[config.mk]
export PLATFORM = ihp-sg13g2
export DESIGN_NAME = memory_arbiter
export DESIGN_NICKNAME = d
export VERILOG_FILES = /design/src/rtl/memory_arbiter.sv
export SDC_FILE = /design/constraint.sdc
export NUM_CORES = 1
export LEC_CHECK = 0
export BUFFER_PORTS_ARGS = -buffer_cell sg13g2_buf_1
export CORE_MARGIN = 18
export CORE_UTILIZATION = 34
export DETAILED_ROUTE_END_ITERATION = 10
export GPL_TIMING_DRIVEN = 0
export PLACE_DENSITY = 0.83
export SLEW_MARGIN = 10
export SYNTH_ARGS = -nofsm -noshare
export SYNTH_HDL_FRONTEND = slang
export SYNTH_SLANG_ARGS = --single-unit
[constraint.sdc]
create_clock -name clk -period 1.2 [get_ports clk]
set_input_delay 0.12 -clock clk [delete_from_list [all_inputs] [get_ports clk]]
set_output_delay 0.12 -clock clk [all_outputs]
set_load 0.01 [all_outputs]
[src/rtl/memory_arbiter.sv]
// Arbitrates one single-port synchronous RAM among fetch, data and loader requesters.
// Each access is a grant cycle (mem_* driven) followed by a response cycle (ready pulse).
module memory_arbiter #(
  parameter int unsigned ADDRESS_WIDTH = 32
) (
  input  logic                     clk,
  input  logic                     reset,

  input  logic                     fetch_request,
  input  logic [ADDRESS_WIDTH-1:0] fetch_address,
  output logic                     fetch_ready,
  output logic [31:0]              fetch_read_value,

  input  logic                     data_request,
  input  logic [ADDRESS_WIDTH-1:0] data_address,
  input  logic [2:0]               data_write_sections,
  input  logic [31:0]              data_write_value,
  output logic                     data_ready,
  output logic [31:0]              data_read_value,

  input  logic                     loader_request,
  input  logic [ADDRESS_WIDTH-1:0] loader_address,
  input  logic [2:0]               loader_write_sections,
  input  logic [31:0]              loader_write_value,
  output logic                     loader_ready,

  output logic [ADDRESS_WIDTH-1:0] mem_address,
  output logic [2:0]               mem_write_sections,
  output logic [31:0]              mem_write_value,
  input  logic [31:0]              mem_read_value,

  output logic [1:0]               grant_id
);

  localparam logic [1:0] GrantNone   = 2'd0;
  localparam logic [1:0] GrantFetch  = 2'd1;
  localparam logic [1:0] GrantData   = 2'd2;
  localparam logic [1:0] GrantLoader = 2'd3;

  typedef enum logic {StIdle, StRespond} state_e;

  state_e     state_q;
  logic [1:0] owner_q;
  // Set when data won the last fetch/data arbitration; loader grants leave it alone.
  logic       last_data_q;
  logic [1:0] winner;
  logic       responding;

  always_comb begin
    winner = GrantNone;
    if (loader_request) begin
      winner = GrantLoader;
    end else if (fetch_request && data_request) begin
      winner = last_data_q ? GrantFetch : GrantData;
    end else if (fetch_request) begin
      winner = GrantFetch;
    end else if (data_request) begin
      winner = GrantData;
    end
  end

  // Reset is gated in so a reset cycle never shows a grant or a ready pulse.
  assign grant_id   = (state_q == StIdle && !reset) ? winner : GrantNone;
  assign responding = (state_q == StRespond) && !reset;

  always_comb begin
    mem_address        = '0;
    mem_write_sections = 3'b000;
    mem_write_value    = 32'h0;
    case (grant_id)
      GrantFetch: begin
        mem_address = fetch_address;
      end
      GrantData: begin
        mem_address        = data_address;
        mem_write_sections = data_write_sections;
        mem_write_value    = data_write_value;
      end
      GrantLoader: begin
        mem_address        = loader_address;
        mem_write_sections = loader_write_sections;
        mem_write_value    = loader_write_value;
      end
      default: ;
    endcase
  end

  assign fetch_ready      = responding && (owner_q == GrantFetch);
  assign data_ready       = responding && (owner_q == GrantData);
  assign loader_ready     = responding && (owner_q == GrantLoader);
  assign fetch_read_value = fetch_ready ? mem_read_value : 32'h0;
  assign data_read_value  = data_ready ? mem_read_value : 32'h0;

  always_ff @(posedge clk) begin
    if (reset) begin
      state_q     <= StIdle;
      owner_q     <= GrantNone;
      last_data_q <= 1'b1;
    end else begin
      case (state_q)
        StIdle: begin
          if (winner != GrantNone) begin
            state_q <= StRespond;
            owner_q <= winner;
            if (winner == GrantFetch) last_data_q <= 1'b0;
            if (winner == GrantData)  last_data_q <= 1'b1;
          end
        end
        StRespond: begin
          state_q <= StIdle;
          owner_q <= GrantNone;
        end
        default: begin
          state_q <= StIdle;
          owner_q <= GrantNone;
        end
      endcase
    end
  end

endmodule

After elaboration in Yosys (flattened, before gate mapping):

Cells that the tools add are included.

* bits in registers: 4
* input bits: 203
* output and inout port bits: 136
* logic and storage cells: 40

* bitwise gates (word level): 1
* eq/ne operators: 9
* reductions and logical operators: 10
* multiplexer cells: 17

Operators by type and width (count)
* 32-bit one-hot mux with 3 select lines: 1
* 32-bit two-way mux: 2
* 32-bit one-hot mux with 2 select lines: 1
* 2-bit two-way mux: 7
* 2-bit equality test, second input constant: 5
* 2-bit by 1-bit equality test with 1-bit output, second input constant: 3
* 1-bit logical AND: 6
* 3-bit one-hot mux with 2 select lines: 1
* 2-bit one-hot mux with 2 select lines: 1
* 2-bit nonzero test: 2
* 1-bit two-way mux: 3
* 3-bit AND reduction: 1
* 2-bit by 1-bit inequality test with 1-bit output, second input constant: 1
* 1-bit one-hot mux with 2 select lines: 1
* 1-bit zero test: 1
* 1-bit NOT: 1

Depth between registers and ports, before layout:

Gate-level depths: netlist of the first run.

* depth in word-level cells: 7
* depth in mapped cells: 6
* depth with buffers taken out: 3

Worst setup path after synthesis of the first run:

OpenSTA, ideal clock, no wires.

* kind: register to output
* start: register state_q
* end: output fetch_read_value[22]
* data arrival time: 833 ps
* stages on the path, launching flop included: 5
* required time: 1080 ps
* path buffers: 1
* slack: 247 ps
* cells stage by stage: dfrbpq_1 -> inv_2 -> nor4_2 -> buf_8 -> and2_1

* cells in the longest elaborated chain, start to end: 3

RTL lines
* start: declaration: line 42 `state_e state_q;`
* start signal: assignment: line 96 `state_q <= StIdle;`
* start signal: assignment: line 103 `state_q <= StRespond;`
* start signal: assignment: line 110 `state_q <= StIdle;`
* 1-bit logical AND: line 64 `assign responding = (state_q == StRespond) && !reset;`
* 1-bit logical AND: line 88 `assign fetch_ready = responding && (owner_q == GrantFetch);`
* named net fetch_ready: line 11 `output logic fetch_ready,`
* 32-bit two-way mux: line 91 `assign fetch_read_value = fetch_ready ? mem_read_value : 32'h0;`
* end: declaration: line 12 `output logic [31:0] fetch_read_value,`

The timed path passes the listed nets, and every way through them passes these cells.

Worst setup path after layout of the first run:

* start: register state_q
* end: output data_read_value[8]

* cells in the longest elaborated chain, start to end: 3

RTL lines
* 1-bit logical AND: line 64
* 1-bit logical AND: line 89 `assign data_ready = responding && (owner_q == GrantData);`
* 32-bit two-way mux: line 92 `assign data_read_value = data_ready ? mem_read_value : 32'h0;`
* end: declaration: line 19 `output logic [31:0] data_read_value,`

Every way passes these cells.

==> results of run 1 <==
-- worst max-delay path, cell delays in order (launching register included) --
cell and delay, ns:
dfrbpq_2 0.20, buf_1 0.09, buf_1 0.07, nand3b_1 0.11
nor2_2 0.13, buf_2 0.12, buf_8 0.08, and2_1 0.12
buf_2 0.10
-- layer usage --
metal   part of all wire  vias to the layer above  track usage
Metal1                 -                     2160            -
Metal2              0.51                     2020       0.3786
Metal3              0.43                      271       0.2150
Metal4             0.059                        6     0.004256
Metal5            0.0011                        -            0
-- synth_stat cells, types with 3 or more instances --
| cell type | n | area share |
|---|---|---|
| a21oi_1 | 5 | 0.012 |
| buf_4 | 3 | 0.012 |
| dfrbpq_1 | 4 | 0.052 |
| inv_1 | 37 | 0.054 |
| nand4_1 | 64 | 0.19 |
| and2_1 | 64 | 0.16 |
| nor2_1 | 6 | 0.012 |
| o21ai_1 | 37 | 0.090 |
| nand3_1 | 100 | 0.24 |
| buf_1 | 31 | 0.060 |
| buf_8 | 12 | 0.076 |
-- what timing repair did --
| action | CTS | global route |
|---|---|---|
| pin swaps | 77 | 30 |
| setup buffers | 15 | 7 |
| gates resized for setup | 199 | 63 |
| cloned | 0 | 0 |
| setup endpoints to repair | 126 | 128 |
-- stage by stage --
stage | util | total power, mW
final | 0.7489 | 1.194
after global routing | 0.7489 | 1.265
after CTS | 0.7226 | 1.138
after detailed placement | 0.6151 | 0.8492
after global placement | 0.5837 | 0.7877
after floorplan | - | 0.4954
-- kinds of logic after synthesis --
family | Yosys count | share of synthesized area
AND/OR/NAND/NOR | 245 | 0.6301
other | 1 | 0.001942
flip-flops | 4 | 0.05243
AO/OA/AOI/OAI | 43 | 0.1053
buffers and inverters | 87 | 0.2102
-- final timing paths --
kind / start / end / depth (start not counted)
worst max-delay path: state_q / data_read_value[8] / 8
worst min-delay path: reset / last_data_q / 3
worst max register to register: last_data_q / owner_q[1] / 5
worst min register to register: last_data_q / last_data_q / 2
-- registers in the layout, indices dropped and copies added, names as in the netlist --
| register | count |
|---|---|
| owner_q | 2 |
| last_data_q | 1 |
| state_q | 1 |
-- final cells by class --
class                           count  area (um^2)
Timing Repair Buffer              405         3984
Multi-Input combinational cell    288         2760
Fill cell                         508         2669
Buffer                             45        731.2
Inverter                           39        215.9
Sequential cell                     4        197.8
Clock buffer                        3        43.55
Tie cell                            4        29.03
-- power by group --
group	internal (mW)	switching, mW	total [mW]
clock network	0.0906	0.0339	0.125
logic	0.460	0.414	0.874
registers	0.189	0.00608	0.195
total	0.740	0.454	1.19
==> summary.md, run 1 <==
| Metric | Value |
|---|---|
| Status | `complete, but fails checks` |
| Failing checks | `setup timing` |
| Hold buffer count at CTS | `0` |
| Die Ht | `140.9 um` |
| Placed cells | `766` |
| Synth Instances | `380` |
| Total CTS buffers | `3` |
| CORE AREA | `10,630 um^2` |
| Global-route wire length before repair | `32,060 um` |
| GPL Wtd Cong | `approximately 0.65` |
| Worst-margin pin slew | `0.1963 ns` |
| ANT nets after route | `0` |
| Data arrival time of the critical path | `~1.2 ns` |
| Syn Area/Cell | `9.836 um^2` |
| GRT Resource Usage Total | `0.1443` |
| Vias | `4,457` |
| Fmax | `770.7 MHz` |
| Share of layout cells above drive strength 1 | `0.2703` |
| Rows | `27` |
| Max-slew violation count | `0` |
| NumNets Final | `993` |
| Crit Path Category | `flop to output port` |
| Ant diodes | `0` |
| CTS tree | `done` |
| Final WS setup | `-0.09755 ns` |
| CP Capture Type | `output port` |
| Maximum root-to-sink buffer count | `2` |
| Ys Warns | `1` |
| Initial Util | `0.3516` |
| # DRC | `0` |
| Post-layout minimum cycle time | `1.298 ns` |
| Root buf cell | `buf_4` |
| Gr ovfl total | `0` |
| DPL Wire Length | `18,970 um` |
| Clock sinks | `4` |
| Tap cells | `0` |
| Post-synth cell types | `24` |
| Commonest non-fill, non-tap cell in the layout | `buf_1` |
| CTS clk-pin slew, worst paths | `0.03 ns` |
| Fin Hold WS | `0.2586 ns` |
| Die width | `about 140 um` |
| RSZ-0062 raised after global routing | `true` |
| Io pins | `approximately 340` |
| Crit path required time | `1.08 ns` |
| Post-Route WL | `22,650 um` |
| Port Buffer Count | `between 300 and 400` |
| Pin count of the biggest net entering global routing | `9` |
| Most frequent cells in the layout | `250 x buf_1, 152 x buf_2, 100 x nand3_1` |
| Vias in the first global route | `between 4,000 and 5,000` |
| Final Cycle Share | `1.081` |
| Hold Fails Final Rpt | `0` |
| Finish-stage setup viols | `115` |
| Max-fanout violation count | `0` |
| Hold Path Class | `input pin to flop` |
| Initial antenna violation count | `0` |
| DRT Pass-1 Iters | `5` |
| Area Overhead vs Synth | `113.0%` |
| H-tree depth | `1` |
| Metal3 wire len | `9697 um` |
| Startpoint types | `flop` |
| Die area | `just under 20,000 um^2` |
| Yosys reg bits | `4` |
| Setup TNS | `-5.213 ns` |
| Post-DR vias/cell | `5.656` |
| Rel. slew slack | `0.9217` |
| Max FO, Critical Path | `8` |
| Setup slack at placement | `-0.4925 ns` |
| LEAKAGE | `250.0 nW` |
| Max_cap viols | `0` |
| Fin cells | `788` |
| DR WL/cell | `between 20 and 30 um` |
| Initial drt markers | `424` |
| Metal4 routed WL | `1332 um` |
| Synth Cell Area | `3738 um^2` |
| Setup Skew | `0.0002763 ns` |
| Clock latency on the worst-skew pair | `0.15 ns` |
| Synth Flop Type | `dfrbpq_1` |
| PwrDens | `about 150 nW/um^2` |
| Wl on Metal2 | `11,590 um` |
| Sequential fraction of the synthesis area | `0.05243` |
| DP Area | `6539 um^2` |
| Final Instance Area | `7962 um^2` |
| Worst R2R Setup Slack | `0.43 ns` |
| Worst vdd rail ir drop | `roughly 2.2 mV` |
Note: power is estimated with default switching activity, not from simulation.
==> run 2, diff against run 1 <==
--- a/config.mk
+++ b/config.mk
@@ -10,6 +10,7 @@
 export CORE_UTILIZATION = 34
 export DETAILED_ROUTE_END_ITERATION = 10
 export GPL_TIMING_DRIVEN = 0
+export MAX_ROUTING_LAYER = Metal4
 export PLACE_DENSITY = 0.83
 export SLEW_MARGIN = 10
 export SYNTH_ARGS = -nofsm -noshare
==> constraint.sdc (replaced) <==
create_clock -name clk -period 1.4 [get_ports clk]
set_input_delay 0.14 -clock clk [delete_from_list [all_inputs] [get_ports clk]]
set_output_delay 0.14 -clock clk [all_outputs]
set_load 0.1 [all_outputs]
==> run 2 against run 1 <==
  * The flow still finishes with violations (setup timing)
  * Power rose by 36%
  * Design area rose by 11%
  * Global-route usage rose by 7.7 points
  * Count of clock-buffer cells in the layout rose by 1
  * Hold slack got worse by 0.020 ns
  * Critical path depth fell by 1
  * Die area did not move
  * Combinational power rose by 53%
  * Routed wire length rose by 17%
  * Non-clock buffer count fell by 4
  * Critical path type unchanged
  * Largest cell class unchanged
  * Highest routed layer is now Metal4
==> summary.md, run 2 (same netlist as run 1, synthesis figures left out) <==
| Metric | Value |
|---|---|
| Crit path required time | `1.26 ns (was 1.08 ns)` |
| CTS clk-pin slew, worst paths | `0.03 ns (about the same)` |
| DRT Pass-1 Iters | `7 (was 5)` |
| Die Ht | `140.9 um (unchanged)` |
| Status | `complete, but fails checks (unchanged)` |
| Rows | `27 (unchanged)` |
| Rel. slew slack | `0.8280 (was 0.9217)` |
| CP cell instances | `buf_1 -> nand2b_1 -> buf_2 -> buf_4 -> nand4_1 -> nand3_1 -> buf_8 (was buf_1 -> buf_1 -> nand3b_1 -> nor2_2 -> buf_2 -> buf_8 -> and2_1 -> buf_2)` |
| Die width | `140.9 um (unchanged)` |
| CP Capture Type | `output port (unchanged)` |
| CTS tree | `done (unchanged)` |
| Tap cells | `0 (unchanged)` |
| Hold buffer count at CTS | `0 (unchanged)` |
| Finish-stage setup viols | `5 (was 115)` |
| Setup Skew | `0.001898 ns (was 0.0002763 ns)` |
| Slowest stage delay, CP | `0.20 ns (about the same)` |
| GRT Resource Usage Total | `0.2214 (was 0.1443)` |
| Gr ovfl total | `0 (unchanged)` |
| Ant diodes | `0 (unchanged)` |
| Post-layout minimum cycle time | `1.432 ns` |
| Crit path max-delay family | `buffers and inverters (unchanged)` |
| Hold Path Class | `input pin to flop (unchanged)` |
| GPL Wtd Cong | `0.7969 (was 0.6516)` |
| Hold Fails Final Rpt | `0 (unchanged)` |
| Largest registers | `owner_q: 2 flops, last_data_q: 1 flops, state_q: 1 flops (unchanged)` |
| Worst vdd rail ir drop | `3.275 mV (was 2.151 mV)` |
| Placed cells | `766 (unchanged)` |
| Max-fanout violation count | `0 (unchanged)` |
| Vias | `4,971 (was 4,457)` |
| Initial antenna violation count | `0 (unchanged)` |
| DPL Wire Length | `18,440 um (was 18,970 um)` |
| Failing checks | `setup timing (unchanged)` |
| Most frequent cells in the layout | `258 x buf_1, 107 x buf_8, 100 x nand3_1 (was 250 x buf_1, 152 x buf_2, 100 x nand3_1)` |
| Slowest stage cell, crit path | `nand4_1 (was dfrbpq_2)` |
| Startpoint types | `flop (unchanged)` |
| DP Area | `6561 um^2 (was 6539 um^2)` |
| Initial Util | `0.3516 (unchanged)` |
| Clock latency on the worst-skew pair | `0.16 ns (was 0.15 ns)` |
| Post-DR vias/cell | `6.332 (was 5.656)` |
| Total CTS buffers | `3 (unchanged)` |
| Biggest register | `owner_q (unchanged)` |
| Worst path depth | `7 (was 8)` |
| Root buf cell | `buf_4 (unchanged)` |
| PwrDens | `184.4 nW/um^2 (was 149.9 nW/um^2)` |
| Global-route wire length before repair | `34,430 um (was 32,060 um)` |
| Port Buffer Count | `337 (unchanged)` |
| RSZ-0062 raised after global routing | `true (unchanged)` |
| Worst reg2reg path depth | `5 (unchanged)` |
| Final Instance Area | `8822 um^2 (was 7962 um^2)` |
| Setup TNS | `-0.08332 ns (was -5.213 ns)` |
| DR WL/cell | `33.69 um (was 28.74 um)` |
| Max FO, Critical Path | `8 (unchanged)` |
| Maximum root-to-sink buffer count | `2 (unchanged)` |
| WP buf/inv | `4 (was 5)` |
| Worst-margin pin slew | `0.4313 ns (was 0.1963 ns)` |
| Area Overhead vs Synth | `136.0% (was 113.0%)` |
| Share of layout cells above drive strength 1 | `0.2662 (was 0.2703)` |
| Io pins | `339 (unchanged)` |
| Pin count of the biggest net entering global routing | `9 (unchanged)` |
| NumNets Final | `989 (was 993)` |
| Initial drt markers | `539 (was 424)` |
| LEAKAGE | `238.9 nW (was 250.0 nW)` |
| Max_cap viols | `0 (unchanged)` |
| Final WS setup | `-0.03219 ns (was -0.09755 ns)` |
| Post-Route WL | `26,450 um (was 22,650 um)` |
| Max-slew violation count | `0 (unchanged)` |
| Vias in the first global route | `4,340 (was 4,291)` |
| Max reg flops | `2 (unchanged)` |
| Hold depth | `3 (unchanged)` |
| Die area | `19,840 um^2 (unchanged)` |
| Fmax | `between 600 and 700 MHz` |
| # DRC | `0 (unchanged)` |
| Fin cells | `785 (was 788)` |
| Final design utilization | `0.8298 (was 0.7489)` |
| Clock sinks | `4 (unchanged)` |
| Final Cycle Share | `1.023` |
| CORE AREA | `10,630 um^2 (unchanged)` |
| Crit Path Category | `flop to output port (unchanged)` |
| H-tree depth | `1 (unchanged)` |
| Commonest non-fill, non-tap cell in the layout | `buf_1 (unchanged)` |
| ANT nets after route | `0 (unchanged)` |
| Data arrival time of the critical path | `1.29 ns (was 1.18 ns)` |
[run 2: cell types whose count changed in the layout (fill, tap and decap cells not counted), sizes merged]
cell and delta:
buf -3
[run 2: per-layer routing]
layer / up-vias / wire, um / track usage / share of wire
Metal1: 2155 / - / - / -
Metal3: 536 / 10240 / 0.2175 / 0.39
Metal2: 2280 / 13000 / 0.4280 / 0.49
Metal5: - / 0 / - / 0
Metal4: 0 / 3205 / 0.02010 / 0.12
[run 2: power breakdown]
| group | switching (mW) | internal [mW] | total, mW |
|---|---|---|---|
| Clock | 0.0376 | 0.0859 | 0.124 |
| Combinational | 0.841 | 0.494 | 1.34 |
| Sequential | 0.00539 | 0.163 | 0.168 |
| Total | 0.884 | 0.742 | 1.63 |
[run 2: area by class of cell]
cell class                      count  area [um^2]
Buffer                             45        627.8
Sequential cell                     4        199.6
Timing Repair Buffer              401         4933
Inverter                           39        215.9
Tie cell                            4        29.03
Clock buffer                        4        50.80
Multi-Input combinational cell    288         2765
Fill cell                         409         1809
[run 2: final timing paths]
check / from / to / slack (ns)
worst max register to register: last_data_q / owner_q[1] / 0.67
worst max-delay path: last_data_q / mem_address[9] / -0.03
worst min register to register: last_data_q / last_data_q / 0.40
worst min-delay path: reset / last_data_q / 0.24
[run 2: what timing repair did]
item / in CTS / in global routing
gates resized for setup: 321 / 95
setup buffers: 10 / 8
setup endpoints to repair: 126 / 119
gates cloned: 0 / 0
pin swaps: 11 / 28
[run 2: metrics by stage]
step | hold slack [ns] | worst slack, ns | power, mW
global placement | 0.3192 | -0.05495 | 1.129
detailed placement | 0.3310 | -0.3762 | 1.173
global route | 0.2496 | -0.09682 | 1.687
CTS | 0.2294 | -0.02788 | 1.522
floorplan | 0.2454 | -0.09513 | 0.8767
finish | 0.2384 | -0.03219 | 1.627
[run 2: worst register-to-register path, delay by kind of cell (launching register included)]
kind / cells / stage delay, ns
buffers and inverters: 2 / 0.21
DFF: 1 / 0.18
AOI/OAI and AO/OA: 2 / 0.12
and+or+nand+nor: 1 / 0.09
